The PDK used here is ASAP7 with modified .lib files: the timing, capacitance and power values were changed, while the .lef, .gds and wire RC files are unchanged. All results below are for the modified .lib, and differ from what the original PDK gives.

<file path="config.mk">
export PLATFORM = asap7
export DESIGN_NAME = seq_monitor_flat
export DESIGN_NICKNAME = d
export VERILOG_FILES = /design/src/rtl/seq_monitor_if.sv /design/src/rtl/seq_monitor.sv /design/src/flat_wrapper.sv
export SDC_FILE = /design/constraint.sdc
export NUM_CORES = 1
export LEC_CHECK = 0
export BC_NLDM_LIB_FILES = /design/modified/asap7sc7p5t_AO_RVT_FF_nldm_211120.lib /design/modified/asap7sc7p5t_INVBUF_RVT_FF_nldm_220122.lib /design/modified/asap7sc7p5t_OA_RVT_FF_nldm_211120.lib /design/modified/asap7sc7p5t_SIMPLE_RVT_FF_nldm_211120.lib /design/modified/asap7sc7p5t_SEQ_RVT_FF_nldm_220123.lib
export BUFFER_PORTS_ARGS = -buffer_cell BUFx4_ASAP7_75t_R
export CAP_MARGIN = 15
export CORE_ASPECT_RATIO = 1.5
export CORE_MARGIN = 1
export CORE_UTILIZATION = 55
export CORNER = BC
export DETAILED_ROUTE_END_ITERATION = 8
export PLACE_DENSITY = 0.9
export SYNTH_ARGS = -nofsm -noshare
export SYNTH_HDL_FRONTEND = slang
export SYNTH_SLANG_ARGS = --single-unit
</file>
<file path="constraint.sdc">
# times in ps, capacitances in fF
create_clock -name clk -period 248 [get_ports clk]
set_input_delay 24.8 -clock clk [delete_from_list [all_inputs] [get_ports clk]]
set_output_delay 24.8 -clock clk [all_outputs]
set_load 1 [all_outputs]
</file>
<file path="src/rtl/seq_monitor_if.sv">
// Sample/result bundle between an upstream driver and seq_monitor.
interface seq_monitor_if #(
  parameter int CNT_W = 8
);
  logic             en;
  logic             q;
  logic             rise;
  logic             fall;
  logic             hit;
  logic [CNT_W-1:0] hit_cnt;
  logic [3:0]       run_len;

  modport master (output en, q, input rise, fall, hit, hit_cnt, run_len);
  modport slave  (input en, q, output rise, fall, hit, hit_cnt, run_len);
endinterface

</file>
<file path="src/rtl/seq_monitor.sv">
// Serial bit monitor: edge pulses, overlapping 4-bit pattern hits, hit count and run length of ones.
//
// state | meaning
// EMPTY | no samples since reset
// FILL1 | one sample in history
// FILL2 | two samples in history
// FILL3 | three samples in history
// FULL  | history holds four real samples, pattern match allowed
module seq_monitor #(
  parameter logic [3:0] PATTERN = 4'b1101,
  parameter int         CNT_W   = 8
) (
  input  logic          clk,
  input  logic          rst_n,
  seq_monitor_if.slave  bus
);

  typedef enum logic [2:0] {
    EMPTY = 3'd0,
    FILL1 = 3'd1,
    FILL2 = 3'd2,
    FILL3 = 3'd3,
    FULL  = 3'd4
  } fill_e;

  fill_e            fill_q, fill_d;
  logic [3:0]       hist_q, hist_d;
  logic             prev_q, prev_d;
  logic             rise_q, rise_d;
  logic             fall_q, fall_d;
  logic             hit_q, hit_d;
  logic [CNT_W-1:0] hit_cnt_q, hit_cnt_d;
  logic [3:0]       run_len_q, run_len_d;

  always_ff @(posedge clk or negedge rst_n) begin
    if (!rst_n) begin
      fill_q    <= EMPTY;
      hist_q    <= 4'b0000;
      prev_q    <= 1'b0;
      rise_q    <= 1'b0;
      fall_q    <= 1'b0;
      hit_q     <= 1'b0;
      hit_cnt_q <= '0;
      run_len_q <= 4'd0;
    end else begin
      fill_q    <= fill_d;
      hist_q    <= hist_d;
      prev_q    <= prev_d;
      rise_q    <= rise_d;
      fall_q    <= fall_d;
      hit_q     <= hit_d;
      hit_cnt_q <= hit_cnt_d;
      run_len_q <= run_len_d;
    end
  end

  always_comb begin
    fill_d    = fill_q;
    hist_d    = hist_q;
    prev_d    = prev_q;
    rise_d    = 1'b0;
    fall_d    = 1'b0;
    hit_d     = 1'b0;
    hit_cnt_d = hit_cnt_q;
    run_len_d = run_len_q;

    if (bus.en) begin
      case (fill_q)
        EMPTY:   fill_d = FILL1;
        FILL1:   fill_d = FILL2;
        FILL2:   fill_d = FILL3;
        default: fill_d = FULL;
      endcase
      hist_d = {hist_q[2:0], bus.q};
      prev_d = bus.q;
      rise_d = bus.q & ~prev_q;
      fall_d = ~bus.q & prev_q;
      // fill_d, not fill_q: the fourth sample itself may complete a match
      hit_d  = (hist_d == PATTERN) && (fill_d == FULL);
      if (hit_d) hit_cnt_d = hit_cnt_q + 1'b1;
      if (!bus.q)                run_len_d = 4'd0;
      else if (run_len_q != 4'd15) run_len_d = run_len_q + 4'd1;
    end
  end

  assign bus.rise    = rise_q;
  assign bus.fall    = fall_q;
  assign bus.hit     = hit_q;
  assign bus.hit_cnt = hit_cnt_q;
  assign bus.run_len = run_len_q;

endmodule

</file>
<file path="src/flat_wrapper.sv">
// flat-port wrapper written by rule: the top's interface ports become plain ports
module seq_monitor_flat 
#(
  parameter logic [3:0] PATTERN = 4'b1101,
  parameter int         CNT_W   = 8
)
  (clk, rst_n, bus_en, bus_q, bus_rise, bus_fall, bus_hit, bus_hit_cnt, bus_run_len);
  seq_monitor_if #(.CNT_W(CNT_W)) bus_i ();
  input  logic clk;
  input  logic rst_n;
  input wire logic [$bits(bus_i.en)-1:0] bus_en;
  input wire logic [$bits(bus_i.q)-1:0] bus_q;
  output wire logic [$bits(bus_i.rise)-1:0] bus_rise;
  output wire logic [$bits(bus_i.fall)-1:0] bus_fall;
  output wire logic [$bits(bus_i.hit)-1:0] bus_hit;
  output wire logic [$bits(bus_i.hit_cnt)-1:0] bus_hit_cnt;
  output wire logic [$bits(bus_i.run_len)-1:0] bus_run_len;
  assign bus_i.en = bus_en;
  assign bus_i.q = bus_q;
  assign bus_rise = bus_i.rise;
  assign bus_fall = bus_i.fall;
  assign bus_hit = bus_i.hit;
  assign bus_hit_cnt = bus_i.hit_cnt;
  assign bus_run_len = bus_i.run_len;
  seq_monitor #(.PATTERN(PATTERN), .CNT_W(CNT_W)) u_core (.clk(clk), .rst_n(rst_n), .bus(bus_i));
endmodule
</file>
<file path="asap7_excerpts/config.mk">
# From asap7/config.mk (excerpt)
# A value set with ?= is a default, which the design's own settings replace.
export DONT_USE_CELLS          = *x1p*_ASAP7* *xp*_ASAP7*
export DONT_USE_CELLS          += SDF* ICG*
export PLACE_DENSITY ?= 0.60
export MIN_ROUTING_LAYER       ?= M2
export MIN_CLK_ROUTING_LAYER   ?= M4
export MAX_ROUTING_LAYER       ?= M7
</file>
<file path="asap7_excerpts/tech.lef">
# From asap7/lef/asap7_tech_1x_201209.lef (excerpt)
LAYER M2
  TYPE ROUTING ;
  DIRECTION HORIZONTAL ;
  WIDTH 0.018 ;
  PITCH 0.045 0.036 ;
END M2
LAYER M3
  TYPE ROUTING ;
  DIRECTION VERTICAL ;
  PITCH 0.036 ;
  WIDTH 0.018 ;
END M3
LAYER M4
  TYPE ROUTING ;
  DIRECTION HORIZONTAL ;
  PITCH 0.048 ;
  WIDTH 0.024 ;
END M4
LAYER M5
  TYPE ROUTING ;
  DIRECTION VERTICAL ;
  PITCH 0.048 ;
  WIDTH 0.024 ;
END M5
LAYER M6
  TYPE ROUTING ;
  DIRECTION HORIZONTAL ;
  PITCH 0.064 ;
  WIDTH 0.032 ;
END M6
LAYER M7
  TYPE ROUTING ;
  DIRECTION VERTICAL ;
  PITCH 0.064 ;
  WIDTH 0.032 ;
  TYPE ROUTING ;
  DIRECTION VERTICAL ;
END M7
# From asap7/lef/asap7sc7p5t_28_R_1x_220121a.lef (excerpt)
SITE asap7sc7p5t
  CLASS CORE ;
  SIZE 0.054 BY 0.270 ;
END asap7sc7p5t
</file>
<file path="asap7_excerpts/setRC.tcl">
# From asap7/setRC.tcl (excerpt)
# Resistance in kohm and capacitance in fF, per um of wire. Final timing uses extracted values instead.
set_layer_rc -layer M2 -resistance 4.62311E-02 -capacitance 1.84542E-01
set_layer_rc -layer M3 -resistance 3.63251E-02 -capacitance 1.53955E-01
set_layer_rc -layer M4 -resistance 2.03083E-02 -capacitance 1.89434E-01
set_layer_rc -layer M5 -resistance 1.93005E-02 -capacitance 1.71593E-01
set_layer_rc -layer M6 -resistance 1.18619E-02 -capacitance 1.76146E-01
set_layer_rc -layer M7 -resistance 1.25311E-02 -capacitance 1.47030E-01
set_wire_rc -signal -resistance 3.23151E-02 -capacitance 1.73323E-01
set_wire_rc -clock -resistance 5.13971E-02 -capacitance 1.44549E-01
</file>
<file path="asap7_excerpts/modified/cells.lib">
/* modified .lib (not the original values) */
/* Excerpt of the modified library that the flow read. Cells: for some kinds of gate, the type with
   the most instances after synthesis of the first run. Some cells of the worst setup path after
   layout of the first run are included. Some of that path's arcs have their delay table, with only
   the index points near the path's slews and loads. The other tables are samples, cut to their
   first index points. Units and nominal conditions, the same in each file, are given once.
   Everything else is left out. */
/* /design/modified/asap7sc7p5t_AO_RVT_FF_nldm_211120.lib (modified) */
library (asap7sc7p5t_AO_RVT_FF_nldm_211120) {
  delay_model : table_lookup;
  capacitive_load_unit (1,ff);
  leakage_power_unit : "1pW";
  time_unit : "1ps";
  voltage_unit : "1V";
  input_threshold_pct_fall : 50;
  input_threshold_pct_rise : 50;
  nom_voltage : 0.77;
  output_threshold_pct_fall : 50;
  output_threshold_pct_rise : 50;
  slew_lower_threshold_pct_fall : 10;
  slew_lower_threshold_pct_rise : 10;
  slew_upper_threshold_pct_fall : 90;
  slew_upper_threshold_pct_rise : 90;
  lu_table_template (delay_template_7x7_x1) {
    variable_1 : input_net_transition;
    variable_2 : total_output_net_capacitance;
  }
  cell (AO21x1_ASAP7_75t_R) {
    area : 0.08748;
    leakage_power () {
      value : 109.08;
    }
    pin (Y) {
      direction : output;
      function : "(A1 * A2) + (B)";
      timing () {
        related_pin : "A1";
        timing_sense : positive_unate;
        timing_type : combinational;
        cell_rise (delay_template_7x7_x1) {
          index_1 ("5, 10");
          index_2 ("0.72, 1.44");
          values ( \
            "13.5361, 16.0332", \
            "14.4999, 17.0011" \
          );
        }
      }
    }
    pin (A1) {
      direction : input;
      capacitance : 0.576607;
    }
    pin (A2) {
      direction : input;
      capacitance : 0.589781;
    }
    pin (B) {
      direction : input;
      capacitance : 0.590051;
    }
  }
}
/* /design/modified/asap7sc7p5t_INVBUF_RVT_FF_nldm_220122.lib (modified) */
library (asap7sc7p5t_INVBUF_RVT_FF_nldm_211120) {
  lu_table_template (delay_template_7x7_x1) {
    variable_1 : input_net_transition;
    variable_2 : total_output_net_capacitance;
  }
  power_lut_template (power_template_7x7_x1) {
    variable_1 : input_transition_time;
    variable_2 : total_output_net_capacitance;
  }
  cell (BUFx3_ASAP7_75t_R) {
    area : 0.08748;
    leakage_power () {
      value : 210.049;
    }
    pin (Y) {
      direction : output;
      function : "A";
    }
    pin (A) {
      direction : input;
      capacitance : 0.644967;
    }
  }
  cell (BUFx4_ASAP7_75t_R) {
    area : 0.10206;
    pin (Y) {
      direction : output;
      function : "A";
      timing () {
        related_pin : "A";
        timing_sense : positive_unate;
        timing_type : combinational;
        cell_rise (delay_template_7x7_x1) {
          index_1 ("10, 20, 40");
          index_2 ("2.88, 5.76, 11.52");
          values ( \
            "35.8669, 40.8923, 49.2436", \
            "41.6013, 46.4683, 54.721", \
            "51.1305, 56.0758, 64.4037" \
          );
        }
      }
    }
    pin (A) {
      direction : input;
      capacitance : 0.541228;
    }
  }
  cell (INVx1_ASAP7_75t_R) {
    area : 0.04374;
    leakage_power () {
      value : 57.4045;
    }
    pin (Y) {
      direction : output;
      function : "!A";
      timing () {
        related_pin : "A";
        timing_sense : negative_unate;
        timing_type : combinational;
        cell_rise (delay_template_7x7_x1) {
          index_1 ("10, 20, 40");
          index_2 ("2.88, 5.76, 11.52");
          values ( \
            "16.1129, 25.8404, 45.145", \
            "20.5751, 30.3077, 49.551", \
            "27.4441, 39.179, 58.7273" \
          );
        }
      }
      internal_power () {
        related_pin : "A";
        rise_power (power_template_7x7_x1) {
          index_1 ("5, 10, 20");
          index_2 ("0.72, 1.44, 2.88");
          values ( \
            "0.215437, 0.221881, 0.227167", \
            "0.207429, 0.211307, 0.215232", \
            "0.210226, 0.211742, 0.213006" \
          );
        }
      }
    }
    pin (A) {
      direction : input;
      capacitance : 0.50595;
    }
  }
}
/* /design/modified/asap7sc7p5t_OA_RVT_FF_nldm_211120.lib (modified) */
library (asap7sc7p5t_OA_RVT_FF_nldm_211120) {
  lu_table_template (delay_template_7x7_x1) {
    variable_1 : input_net_transition;
    variable_2 : total_output_net_capacitance;
  }
  cell (OA21x2_ASAP7_75t_R) {
    area : 0.10206;
    leakage_power () {
      value : 138.52;
    }
    pin (Y) {
      direction : output;
      function : "(A1 * B) + (A2 * B)";
      timing () {
        related_pin : "A1";
        timing_sense : positive_unate;
        timing_type : combinational;
        cell_rise (delay_template_7x7_x1) {
          index_1 ("5, 10");
          index_2 ("1.44, 2.88, 5.76");
          values ( \
            "16.4113, 19.0666, 23.615", \
            "17.9448, 20.6007, 25.1455" \
          );
        }
      }
    }
    pin (A1) {
      direction : input;
      capacitance : 0.618357;
    }
    pin (A2) {
      direction : input;
      capacitance : 0.64849;
    }
    pin (B) {
      direction : input;
      capacitance : 0.636321;
    }
  }
}
/* /design/modified/asap7sc7p5t_SIMPLE_RVT_FF_nldm_211120.lib (modified) */
library (asap7sc7p5t_SIMPLE_RVT_FF_nldm_250407) {
  lu_table_template (delay_template_7x7) {
    variable_1 : input_net_transition;
    variable_2 : total_output_net_capacitance;
  }
  power_lut_template (power_template_7x7) {
    variable_1 : input_transition_time;
    variable_2 : total_output_net_capacitance;
  }
  cell (AND3x1_ASAP7_75t_R) {
    area : 0.08748;
    cell_leakage_power : 66.4168;
    leakage_power () {
      value : 66.4168;
    }
    pin (Y) {
      direction : output;
      function : "(A * B * C)";
      timing () {
        related_pin : "A";
        timing_sense : positive_unate;
        timing_type : combinational;
        cell_rise (delay_template_7x7) {
          index_1 ("5, 10, 20");
          index_2 ("0.72, 1.44, 2.88");
          values ( \
            "23.2499, 27.0286, 33.4809", \
            "25.1034, 28.8611, 35.3034", \
            "28.7776, 32.555, 39.0176" \
          );
        }
      }
    }
    pin (A) {
      direction : input;
      capacitance : 0.58799;
    }
    pin (B) {
      direction : input;
      capacitance : 0.551202;
    }
    pin (C) {
      direction : input;
      capacitance : 0.580875;
    }
  }
  cell (NAND2x1_ASAP7_75t_R) {
    area : 0.08748;
    cell_leakage_power : 113.916;
    leakage_power () {
      value : 113.916;
    }
    pin (Y) {
      direction : output;
      function : "(!A) + (!B)";
      timing () {
        related_pin : "A";
        timing_sense : negative_unate;
        timing_type : combinational;
        cell_rise (delay_template_7x7) {
          index_1 ("5, 10, 20");
          index_2 ("0.72, 1.44");
          values ( \
            "14.8119, 18.6363", \
            "17.9425, 21.7897", \
            "23.4821, 28.0596" \
          );
        }
      }
    }
    pin (A) {
      direction : input;
      capacitance : 1.00345;
    }
    pin (B) {
      direction : input;
      capacitance : 1.00491;
    }
  }
  cell (NOR2x1_ASAP7_75t_R) {
    area : 0.08748;
    cell_leakage_power : 80.2776;
    leakage_power () {
      value : 80.2776;
    }
    pin (Y) {
      direction : output;
      function : "(!A * !B)";
      timing () {
        related_pin : "A";
        timing_sense : negative_unate;
        timing_type : combinational;
        cell_rise (delay_template_7x7) {
          index_1 ("5, 10, 20");
          index_2 ("0.72, 1.44, 2.88");
          values ( \
            "8.23732, 10.5307, 15.0163", \
            "9.71692, 12.0835, 16.5916", \
            "11.6231, 14.4448, 19.4539" \
          );
        }
      }
    }
    pin (A) {
      direction : input;
      capacitance : 0.882446;
    }
    pin (B) {
      direction : input;
      capacitance : 0.894394;
    }
  }
  cell (OR4x1_ASAP7_75t_R) {
    area : 0.10206;
    cell_leakage_power : 71.0217;
    leakage_power () {
      value : 71.0217;
    }
    pin (Y) {
      direction : output;
      function : "(A) + (B) + (C) + (D)";
      timing () {
        related_pin : "A";
        timing_sense : positive_unate;
        timing_type : combinational;
        cell_rise (delay_template_7x7) {
          index_1 ("5, 10, 20");
          index_2 ("0.72, 1.44");
          values ( \
            "14.9023, 17.9792", \
            "17.0315, 20.1122", \
            "19.9667, 23.1087" \
          );
        }
      }
    }
    pin (A) {
      direction : input;
      capacitance : 0.676638;
    }
    pin (B) {
      direction : input;
      capacitance : 0.632054;
    }
    pin (C) {
      direction : input;
      capacitance : 0.630704;
    }
    pin (D) {
      direction : input;
      capacitance : 0.649356;
    }
  }
  cell (TIEHIx1_ASAP7_75t_R) {
    area : 0.04374;
    cell_leakage_power : 1.31457;
    leakage_power () {
      value : 1.31457;
    }
    pin (H) {
      direction : output;
      function : "1";
    }
  }
  cell (XNOR2x1_ASAP7_75t_R) {
    area : 0.17496;
    cell_leakage_power : 253.642;
    leakage_power () {
      value : 253.642;
    }
    pin (Y) {
      direction : output;
      function : "(A * B) + (!A * !B)";
      timing () {
        related_pin : "A";
        timing_sense : non_unate;
        timing_type : combinational;
        cell_rise (delay_template_7x7) {
          index_1 ("5, 10");
          index_2 ("0.72, 1.44, 2.88");
          values ( \
            "12.8252, 16.2521, 22.8374", \
            "15.5381, 18.9004, 25.4803" \
          );
        }
      }
      internal_power () {
        related_pin : "B";
        rise_power (power_template_7x7) {
          index_1 ("5, 10");
          index_2 ("0.72, 1.44");
          values ( \
            "1.14908, 1.15396", \
            "1.13481, 1.14161" \
          );
        }
      }
    }
    pin (A) {
      direction : input;
      capacitance : 1.68122;
    }
    pin (B) {
      direction : input;
      capacitance : 1.69924;
    }
  }
}
/* /design/modified/asap7sc7p5t_SEQ_RVT_FF_nldm_220123.lib (modified) */
library (asap7sc7p5t_SEQ_RVT_FF_nldm_220123) {
  lu_table_template (delay_template_7x7) {
    variable_1 : input_net_transition;
    variable_2 : total_output_net_capacitance;
  }
  power_lut_template (passive_power_template_7x1) {
    variable_1 : input_transition_time;
  }
  cell (DFFASRHQNx1_ASAP7_75t_R) {
    area : 0.37908;
    leakage_power () {
      value : 181.137;
    }
    pin (QN) {
      direction : output;
      function : "IQN";
      timing () {
        related_pin : "CLK";
        timing_sense : non_unate;
        timing_type : rising_edge;
        cell_fall (delay_template_7x7) {
          index_1 ("40, 80");
          index_2 ("1.44, 2.88");
          values ( \
            "57.7264, 65.1793", \
            "64.2261, 71.6832" \
          );
        }
      }
    }
    pin (CLK) {
      direction : input;
      capacitance : 0.477994;
      internal_power () {
        when : "(!D * !RESETN * !SETN * !QN)";
        rise_power (passive_power_template_7x1) {
          index_1 ("5, 10, 20");
          values ( \
            "0.404745, 0.398889, 0.393216" \
          );
        }
      }
    }
    pin (D) {
      direction : input;
      capacitance : 0.592258;
    }
    pin (RESETN) {
      direction : input;
      capacitance : 0.762764;
    }
    pin (SETN) {
      direction : input;
      capacitance : 1.10624;
    }
    ff (IQN,IQNN) {
      clear : "!SETN";
      clocked_on : "CLK";
      next_state : "!D";
      preset : "!RESETN";
    }
  }
}
</file>
(results with the modified .lib)
==> Cells and area after synthesis of the first run, for the excerpt's cell types <==
{ "synth_cell_usage": {"columns": ["lib_cell", "count", "total_area_um2"], "rows": [
  ["DFFASRHQNx1", 21, 7.961],
  ["INVx1", 21, 0.919],
  ["XNOR2x1", 7, 1.225],
  ["OR4x1", 5, 0.510],
  ["AO21x1", 5, 0.437],
  ["OA21x2", 4, 0.408],
  ["AND3x1", 3, 0.262],
  ["NAND2x1", 3, 0.262],
  ["NOR2x1", 2, 0.175],
  ["BUFx3", 1, 0.087],
  ["TIEHIx1", 1, 0.044],
  ["types not in the excerpt (14)", 23, 2.945],
  ["all cells", 96, 15.236]
]} }

==> Worst setup path after layout of the first run, arc by arc <==
With extracted wires. A load is pins plus wire; the timer also models wire resistance, so a delay can differ from the table's value at that load.
{ "layout_launch": {"path_type": "register to output", "launch_clk_at_ps": 64.7} }
{ "layout_path_arcs": {"columns": ["lib_cell", "pins", "edge_in_out", "wire_delay_in_ps", "input_slew_ps", "fanout", "load_fF", "cell_delay_ps"], "rows": [
  ["DFFASRHQNx1", "CLK -> QN", "rise -> fall", 0.0, 44.8, 3, 2.25, 62.5],
  ["INVx1", "A -> Y", "fall -> rise", 0.3, 28.4, 4, 3.72, 26.5],
  ["BUFx4", "A -> Y", "rise -> rise", 0.1, 36.5, 1, 1.12, 46.4]
]} }
{ "layout_capture": {"arrival_time_ps": 200.6, "required_ps": 223.2, "path_slack_ps": 22.6} }

(results with the modified .lib)
==> flow_summary.json, run 1 <==
{
  "gr-usage-all-layers": 0.06269,
  "critical_path_class": "reg -> out",
  "layout_common_cells": "INVx1, DFFASRHQNx1, TIEHIx1",
  "cts.sinks": 21,
  "slew_viol_final": 0,
  "dpl.hpwl_microns": 200,
  "coreArea_sq_um": 26.49,
  "clk_pin_slew_worst_paths_ps": 48,
  "crit_chain": "INVx1 > BUFx4",
  "cp.buffers_inverters": 2,
  "antennaDiodeCount": 0,
  "syn_to_final_growth_pct": 29.47,
  "post_cts_resized": 0,
  "ir_drop_v": 0.009445,
  "yosys-top-cells-area": "DFFASRHQNx1, XNOR2x1, INVx1",
  "worst_slack_ps": 22.58,
  "post-place-ws_ps": 32.45,
  "min_period_ps": 225.4,
  "place_area_sq_um": 19.22,
  "highest_layer": "M5",
  "clkLatencyLatePin_ps": 67,
  "power.density_nw_per_um2": 18930,
  "num_vias": 989,
  "status": "finished, final reports clean",
  "avgSynthCellArea_sq_um": 0.1587,
  "yosys_warnings": 1,
  "post-synth-top-area-cell": "DFFASRHQNx1",
  "place.port_buffers": 18,
  "crit_path_top_delay_cell": "DFFASRHQNx1",
  "start_kind": "flip-flop",
  "cp.arrival_ps": 201,
  "finalWeightedCongestion": 0.5103,
  "end_kind": "output port",
  "clock_skew_ps": 6.495,
  "layout.cells.non_filler": 186,
  "rsz0062_at_grt": "false",
  "postLayoutCellArea_sq_um": 19.73,
  "die_w_microns": 6.297,
  "wl_per_cell_microns": 1.333,
  "synth-xor-area-share": 0.09091,
  "leakage_nw": 11.84,
  "required_ps": 223,
  "slew_headroom": 0.6525,
  "drt_wl_total_microns": 248,
  "fin_nets": 145,
  "initial_utilization": 0.5751,
  "first_global_vias": 966,
  "synth_seq_area_share": 0.5225,
  "min_period_over_period": 0.9089,
  "tightest_slew_ps": 111.2,
  "synth_fa_ha_area_frac": 0,
  "drive_above_1_share": 0.2643,
  "holdWs_ps": 9.684,
  "cap_violations": 0,
  "htree_levels": 1,
  "firstDrtPassIters": 3,
  "wl_m2_microns": 74,
  "die_area_sq_um": 53.18,
  "setup_viol": 0,
  "synthCells": 96,
  "synth_compound_area_frac": 0.1340,
  "cts_tree": "done",
  "hold_class": "in -> reg",
  "cpLargestDelayFamily": "buffers and inverters",
  "synth_comb_area_leader": "simple AND/OR/NAND/NOR gates",
  "grt_overflow": 0,
  "setup_tns_ps": 0,
  "ios": 19,
  "place_inst": 179,
  "cts-root-buf": "BUFx2",
  "die_h_microns": 8.446,
  "yosysTopAreaCellShare": 0.5225,
  "antenna_left": 0,
  "clockBufferDepth": 2,
  "ys_types": 25,
  "grt_pass1_wl_microns": 417,
  "synthSimpleGateAreaFrac": 0.1732,
  "wl_m4_microns": 23,
  "synth_area_sq_um": 15.24,
  "cpPeakStageDelay_ps": 63,
  "numCtsBuffers": 3,
  "crit_path_max_fanout": 4,
  "synth-seq-cells": 21,
  "hold_viol_final": 0,
  "vias_per_cell": 5.317,
  "grt_max_degree": 22,
  "clock.fmax_ghz": 4.436,
  "drc": 0,
  "m3_length_microns": 140,
  "drt_iter0_markers": 9,
  "num_rows": 23
}
[per-stage QoR]
stage / utilization / total power, mW
2_1_floorplan: - / 0.2556
3_3_place_gp: 0.7254 / 0.3108
3_5_place_dp: 0.7254 / 0.3132
4_1_cts: 0.7446 / 0.3744
5_1_grt: 0.7446 / 0.3843
6_report: 0.7446 / 0.3734
[cells in the mapped netlist]
cell / count
OR5x1: 3
AND3x1: 3
AND3x4: 1
AND4x1: 2
NAND2x1: 3
AOI21x1: 4
BUFx3: 1
NOR2x1: 2
OR3x1: 2
OR4x1: 5
AO21x1: 5
OAI21x1: 3
DFFASRHQNx1: 21
XNOR2x1: 7
BUFx2: 1
INVx4: 1
OA22x2: 1
TIEHIx1: 1
OA21x2: 4
OR2x2: 1
XNOR2x2: 1
NAND3x2: 1
AO31x2: 1
AND5x1: 1
INVx1: 21
[routing by layer]
layer / up-vias / track usage
M1: 373 / -
M2: 538 / 0.1043
M3: 66 / 0.1504
M4: 12 / 0.02006
M5: 0 / 0.02771
M6: 0 / 0
M7: - / 0
[final timing paths]
| kind | start | to | slack (ps) | cells past startpoint |
|---|---|---|---|---|
| setup / recovery | u_core.bus.run_len[2] | bus_run_len[2] | 23 | 2 |
| hold / removal | bus_en | u_core.fill_q[0] | 10 | 3 |
| setup reg to reg | u_core.bus.hit_cnt[1] | u_core.bus.hit_cnt[4] | 27 | 3 |
| hold reg to reg | u_core.bus.run_len[0] | u_core.bus.run_len[0] | 52 | 1 |
| max in group asynchronous | rst_n | u_core.hist_q[2] | 190 | 3 |
| min in group asynchronous | rst_n | u_core.bus.hit_cnt[3] | 30 | 3 |
[worst min-delay path: stages]
cell	delay [ps]
BUFx4	35
AND3x1	23
AO21x1	14
[logic make-up (layout without fill, tap and decap cells)]
logic type / after synthesis / in the layout
and+or+nand+nor: 24 / 24
AOI/OAI and AO/OA: 18 / 18
buffers and inverters: 24 / 48
other: 1 / 21
xor gates and xnor gates: 8 / 8
DFF: 21 / 21
[where the power goes]
part | internal [mW] | switching, mW
clock network | 0.0253 | 0.0383
registers | 0.153 | 0.0264
logic | 0.0853 | 0.0456
total | 0.263 | 0.110
[state kept, by name, summed over array words and instances (netlist names)]
name                cells
u_core.bus.hit_cnt      8
u_core.bus.run_len      4
u_core.fill_q           3
u_core.hist_q           3
u_core.bus.fall         1
u_core.bus.hit          1
u_core.bus.rise         1
[cell type report]
type                            count  area [sq um]
Clock inverter                      1       0.07290
Tap cell                           46         1.341
Multi-Input combinational cell     50         6.065
Tie cell                           21        0.9185
Fill cell                         136         6.765
Sequential cell                    21         7.961
Inverter                           22         1.006
Timing Repair Buffer               22         2.143
Clock buffer                        3        0.2187
[timing repair]
action / CTS / global route
hold buffers: 3 / 0
setup buffers: 0 / 0
endpoints found under the hold margin: 22 / 0
(Power assumes the default switching activity.)
==> run 2, diff against run 1 <==
Settings changed: ABC_AREA set to 1, CORE_UTILIZATION 55 to 56, PLACE_DENSITY 0.9 to 0.91.
(results with the modified .lib)
==> run 2 against run 1 <==
  * Clock skew decreased by 1.3 ps
  * Wire length rose by 6.5%
  * Via count increased by 12%
  * Largest cell class unchanged
==> flow_summary.json, run 2 <==
{
  "die_h_microns": 8.759,
  "slew_headroom": 0.6346,
  "dpl.hpwl_microns": 211,
  "clk_pin_slew_worst_paths_ps": 45,
  "vias_per_cell": 5.178,
  "endpoint": "bus_hit_cnt[0]",
  "cpLargestDelayFamily": "buffers and inverters",
  "fill_cells": 127,
  "synth_seq_area_share": 0.4667,
  "finalPower_mw": 0.5176,
  "crit_path_max_fanout": 3,
  "cap_violations": 0,
  "numCtsBuffers": 3,
  "status": "finished, final reports clean",
  "setup_viol": 0,
  "syn_to_final_growth_pct": 27.09,
  "num_rows": 24,
  "ys_types": 22,
  "slew_viol_final": 0,
  "rsz0062_at_grt": "false",
  "drt_iter0_markers": 10,
  "finalWeightedCongestion": 0.5037,
  "yosys_warnings": 1,
  "wl_per_cell_microns": 1.234,
  "gr-usage-all-layers": 0.06123,
  "fin_nets": 171,
  "setup.worst_path.start": "u_core.bus.hit_cnt[0]",
  "min_period_ps": 237.1,
  "place.port_buffers": 18,
  "cts.sinks": 21,
  "hold_viol_final": 0,
  "min_period_over_period": 0.9562,
  "crit_path_top_delay_cell": "DFFASRHQNx1",
  "cp.buffers_inverters": 3,
  "setup_tns_ps": 0,
  "synthFlopType": "DFFASRHQNx1",
  "clockBufferDepth": 2,
  "worstReg2RegStart": "u_core.bus.hit_cnt[1]",
  "yosys-top-cells-area": "DFFASRHQNx1, OAI21x1, NOR2x1",
  "reg2regPathDepth": 6,
  "num_vias": 1108,
  "layout_commonest_cell": "INVx1",
  "crit_chain": "BUFx3 > INVx1 > BUFx4",
  "path_depth": 3,
  "power.density_nw_per_um2": 23880,
  "grt_max_degree": 22,
  "post_cts_resized": 0,
  "start_kind": "flip-flop",
  "largest_reg_flops": 8,
  "end_kind": "output port",
  "drt_wl_total_microns": 264,
  "coreArea_sq_um": 28.69,
  "synthTopCellsByCount": "INVx1, DFFASRHQNx1, NOR2x1, OAI21x1",
  "antenna_left": 0,
  "first_global_vias": 1104,
  "synth-seq-cells": 21,
  "leakage_nw": 13.32,
  "cp.arrival_ps": 212,
  "clock_skew_ps": 5.231,
  "synth_area_sq_um": 17.06,
  "post-synth-top-area-cell": "DFFASRHQNx1",
  "r2r_end": "u_core.bus.hit_cnt[5]",
  "layout_common_cells": "INVx1, DFFASRHQNx1, TIEHIx1",
  "synth_most_common_cell": "INVx1",
  "avgSynthCellArea_sq_um": 0.1422,
  "clock.fmax_ghz": 4.217,
  "post-place-ws_ps": 29.29,
  "firstDrtPassIters": 2,
  "worst_slack_ps": 10.86,
  "die_w_microns": 6.506,
  "cpPeakStageDelay_ps": 60,
  "antennaDiodeCount": 0,
  "place_inst": 206,
  "yosysTopAreaCellShare": 0.4667,
  "holdWs_ps": 16.43,
  "required_ps": 223,
  "die_area_sq_um": 56.99,
  "r2r_setup_slack_ps": 25,
  "ir_drop_v": 0.007379,
  "critical_path_class": "reg -> out",
  "initial_utilization": 0.5945,
  "synthCells": 120,
  "clkLatencyLatePin_ps": 64,
  "cts_tree": "done",
  "cts-root-buf": "BUFx2",
  "synth_async_sr_flop_share": 1.000,
  "htree_levels": 1,
  "grt_overflow": 0,
  "layout.cells.non_filler": 214,
  "hold_class": "in -> reg",
  "tightest_slew_ps": 116.9,
  "grt_pass1_wl_microns": 455,
  "ios": 19,
  "drive_above_1_share": 0.2831,
  "drc": 0
}
==> run 2: changes by cell type in the layout (fill, tap and decap cells not counted), moves of 4 or more <==
cell     delta
OR4x1       -5
NOR2x2      +8
XNOR2x1     -7
OAI21x1     +8
AOI21x1     +4
NOR2x1     +12
INVx1       +6
==> run 2: worst reg2reg max path: stages, from the launching register on <==
cell	delay (ps)
DFFASRHQNx1	63
NOR2x1	27
NAND2x1	54
NOR2x1	23
INVx1	18
NOR2x2	14
NOR2x2	10
==> run 2: worst min-delay path by stage <==
| stage | start | endpoint | slack (ps) | cells past startpoint |
|---|---|---|---|---|
| after floorplan | rst_n | u_core.bus.fall | 5 | 0 |
| after global placement | u_core.bus.run_len[2] | u_core.bus.run_len[2] | 43 | 1 |
| after detailed placement | u_core.bus.run_len[2] | u_core.bus.run_len[2] | 45 | 1 |
| after CTS | bus_q | u_core.bus.run_len[3] | 14 | 3 |
| after global routing | bus_q | u_core.bus.run_len[3] | 12 | 3 |
| final | bus_q | u_core.bus.run_len[3] | 16 | 3 |
==> run 2: metrics by stage <==
| step | utilization | cell area (sq um) |
|---|---|---|
| global placement | 0.7363 | 21.13 |
| global route | 0.7556 | 21.68 |
| floorplan | - | 17.93 |
| finish | 0.7556 | 21.68 |
| CTS | 0.7556 | 21.68 |
| detailed placement | 0.7363 | 21.13 |
==> run 2: final cells by class <==
cell class	instances	area, sq um	share of cell area
tap	48	1.400	0.06456
clock buffer	3	0.2187	0.01009
multi-input combinational	68	7.450	0.3436
inverter	28	1.385	0.06389
tie	21	0.9185	0.04237
sequential	21	7.961	0.3672
timing repair buffer	24	2.304	0.1063
clock inverter	1	0.04374	0.002017
==> run 2: per-layer routing <==
metal,GRT usage,vias up,wire length (microns)
M1,-,438,-
M3,0.1386,47,152
M7,0,-,0
M5,0.01906,0,7
M6,0,0,0
M4,0.01859,10,15
M2,0.1181,613,88
==> run 2: cells by family after synthesis <==
family,count (synthesis),share of synthesized area
compound gates,32,0.2034
other cells,1,0.002564
buf+inv,30,0.09402
flops,21,0.4667
simple gates,34,0.2145
xor+xnor,2,0.01880
==> run 2: where the power goes <==
group	internal [mW]	leakage [nW]	switching, mW
Clock	0.0229	0.239	0.0357
Sequential	0.182	2.21	0.0369
Combinational	0.146	10.9	0.0945
Total	0.350	13.3	0.167
==> run 2: what timing repair did <==
item | in CTS | in global routing
endpoints found under the hold margin | 26 | 0
setup buffers | 0 | 0
hold buffers | 4 | 0
==> run 3, diff against run 2 <==
Settings changed: PLACE_DENSITY 0.91 to not set, PLACE_DENSITY_LB_ADDON set to 0.12.
(results with the modified .lib)
==> run 3 against run 2 <==
  * Maximum frequency fell by 1.5%
  * Combinational power barely moved
  * Total power rose by 1.1%
  * Critical path type unchanged
  * Die area did not move
  * Largest cell class unchanged
==> flow_summary.json, run 3 (synthesized netlist as in run 2, its figures left out) <==
{
  "status": "finished, final reports clean",
  "slew_headroom": 0.6493,
  "place_area_sq_um": 21.21,
  "cp.arrival_ps": 216,
  "clk_pin_slew_worst_paths_ps": 47,
  "die_w_microns": 6.506,
  "antenna_left": 0,
  "swShare": 0.3241,
  "p_seq_frac": 0.418,
  "hold_viol_final": 0,
  "largest_reg_flops": 8,
  "drc": 0,
  "drive_above_1_share": 0.2934,
  "cts-root-buf": "BUFx2",
  "die_h_microns": 8.759,
  "drt_wl_total_microns": 257,
  "coreArea_sq_um": 28.69,
  "cpPeakStageDelay_ps": 61,
  "wl_per_cell_microns": 1.195,
  "layout.cells.non_filler": 215,
  "end_kind": "output port",
  "cts_setup_buffers": 0,
  "p_comb_frac": 0.461,
  "setup_viol": 0,
  "vias_per_cell": 5.033,
  "initial_utilization": 0.5945,
  "ir_drop_v": 0.006756,
  "htree_levels": 1,
  "grt_max_degree": 22,
  "crit_path_max_fanout": 3,
  "fin_util": 0.7597,
  "ios": 19,
  "die_area_sq_um": 56.99,
  "antennaDiodeCount": 0,
  "cap_violations": 0,
  "firstDrtPassIters": 3,
  "numCtsBuffers": 3,
  "hold_class": "in -> reg",
  "required_ps": 223,
  "min_period_over_period": 0.9705,
  "num_vias": 1082,
  "postLayoutCellArea_sq_um": 21.80,
  "rsz0062_at_grt": "false",
  "tightest_slew_ps": 112.2,
  "crit_chain": "BUFx3 > INVx1 > BUFx4",
  "power.density_nw_per_um2": 24020,
  "clock.fmax_ghz": 4.155,
  "leakage_nw": 13.62,
  "clock_skew_ps": 6.012,
  "cts_tree": "done",
  "fin_nets": 172,
  "clockBufferDepth": 2,
  "dpl.hpwl_microns": 217.3,
  "first_global_vias": 1050,
  "critical_path_class": "reg -> out",
  "finalWeightedCongestion": 0.5144,
  "place_inst": 207,
  "crit_path_top_delay_cell": "DFFASRHQNx1",
  "cts.sinks": 21,
  "num_rows": 24,
  "layout_commonest_cell": "INVx1",
  "grt_overflow": 0,
  "post_cts_resized": 0,
  "drt_iter0_markers": 8,
  "syn_to_final_growth_pct": 27.77,
  "clkLatencyLatePin_ps": 66,
  "p_clk_frac": 0.121,
  "power_switching_mw": 0.1696,
  "start_kind": "flip-flop",
  "grt_pass1_wl_microns": 440,
  "place.port_buffers": 18,
  "slew_viol_final": 0,
  "setup_tns_ps": 0,
  "min_period_ps": 240.7,
  "intPower_mw": 0.3538,
  "gr-usage-all-layers": 0.05968,
  "layout_common_cells": "INVx1, DFFASRHQNx1, TIEHIx1"
}
==> run 3: changes by cell type in the layout (fill, tap and decap cells not counted) <==
cell | previous run | this run
INVx1 | 27 | 26
INVx3 | 0 | 1
BUFx3 | 2 | 3
==> run 3: metrics by stage <==
stage	setup slack [ps]	power (mW)	hold WS [ps]
floorplan	29.88	0.3889	4.854
global placement	36.03	0.4609	42.71
detailed placement	32.08	0.4642	43.84
CTS	4.753	0.5266	11.83
global route	0.5844	0.5391	10.87
finish	7.318	0.5235	13.29
==> run 3: worst max-delay path: cells and delay by family, from the launching register on <==
family	cells	cell delay [ps]
flip-flops	1	61
buffers and inverters	3	90
==> run 3: per-layer routing <==
| layer | vias to the layer above | wire [microns] | GRT usage |
|---|---|---|---|
| M7 | - | 0 | 0 |
| M6 | 0 | 0 | 0 |
| M5 | 0 | 9 | 0.02346 |
| M4 | 13 | 14 | 0.01190 |
| M3 | 43 | 140 | 0.1223 |
| M2 | 586 | 93 | 0.1323 |
| M1 | 440 | - | - |
==> run 3: power by group through the flow <==
stage	clock network, mW	logic, mW	registers, mW
4_1_cts	0.0640	0.243	0.219
3_3_place_gp	0	0.240	0.221
6_report	0.0631	0.241	0.219
2_1_floorplan	0	0.173	0.215
5_1_grt	0.0663	0.251	0.222
3_5_place_dp	0	0.241	0.223
==> run 3: path summary, 6_finish.rpt <==
kind | startpoint | endpoint | slack [ps] | cells after the start
max | u_core.bus.hit_cnt[0] | bus_hit_cnt[0] | 7 | 3
min | bus_q | u_core.bus.run_len[3] | 13 | 3
max reg2reg | u_core.fill_q[2] | u_core.bus.hit_cnt[6] | 34 | 6
min reg2reg | u_core.bus.run_len[2] | u_core.bus.run_len[2] | 44 | 1
max in group asynchronous | rst_n | u_core.bus.hit_cnt[6] | 189 | 3
min in group asynchronous | rst_n | u_core.bus.rise | 32 | 3
==> run 3: cell type report <==
cell class                 instances  area (sq um)
sequential                        21         7.961
multi-input combinational         68         7.450
fill                             175         6.896
timing repair buffer              25         2.391
tap                               48         1.400
inverter                          28         1.385
tie                               21        0.9185
clock buffer                       3        0.2187
clock inverter                     1       0.07290
==> run 3: repair_timing <==
action | in CTS | in global routing
endpoints found under the setup margin | 0 | 0
hold buffers | 4 | 0
hold endpoints to repair | 26 | 0
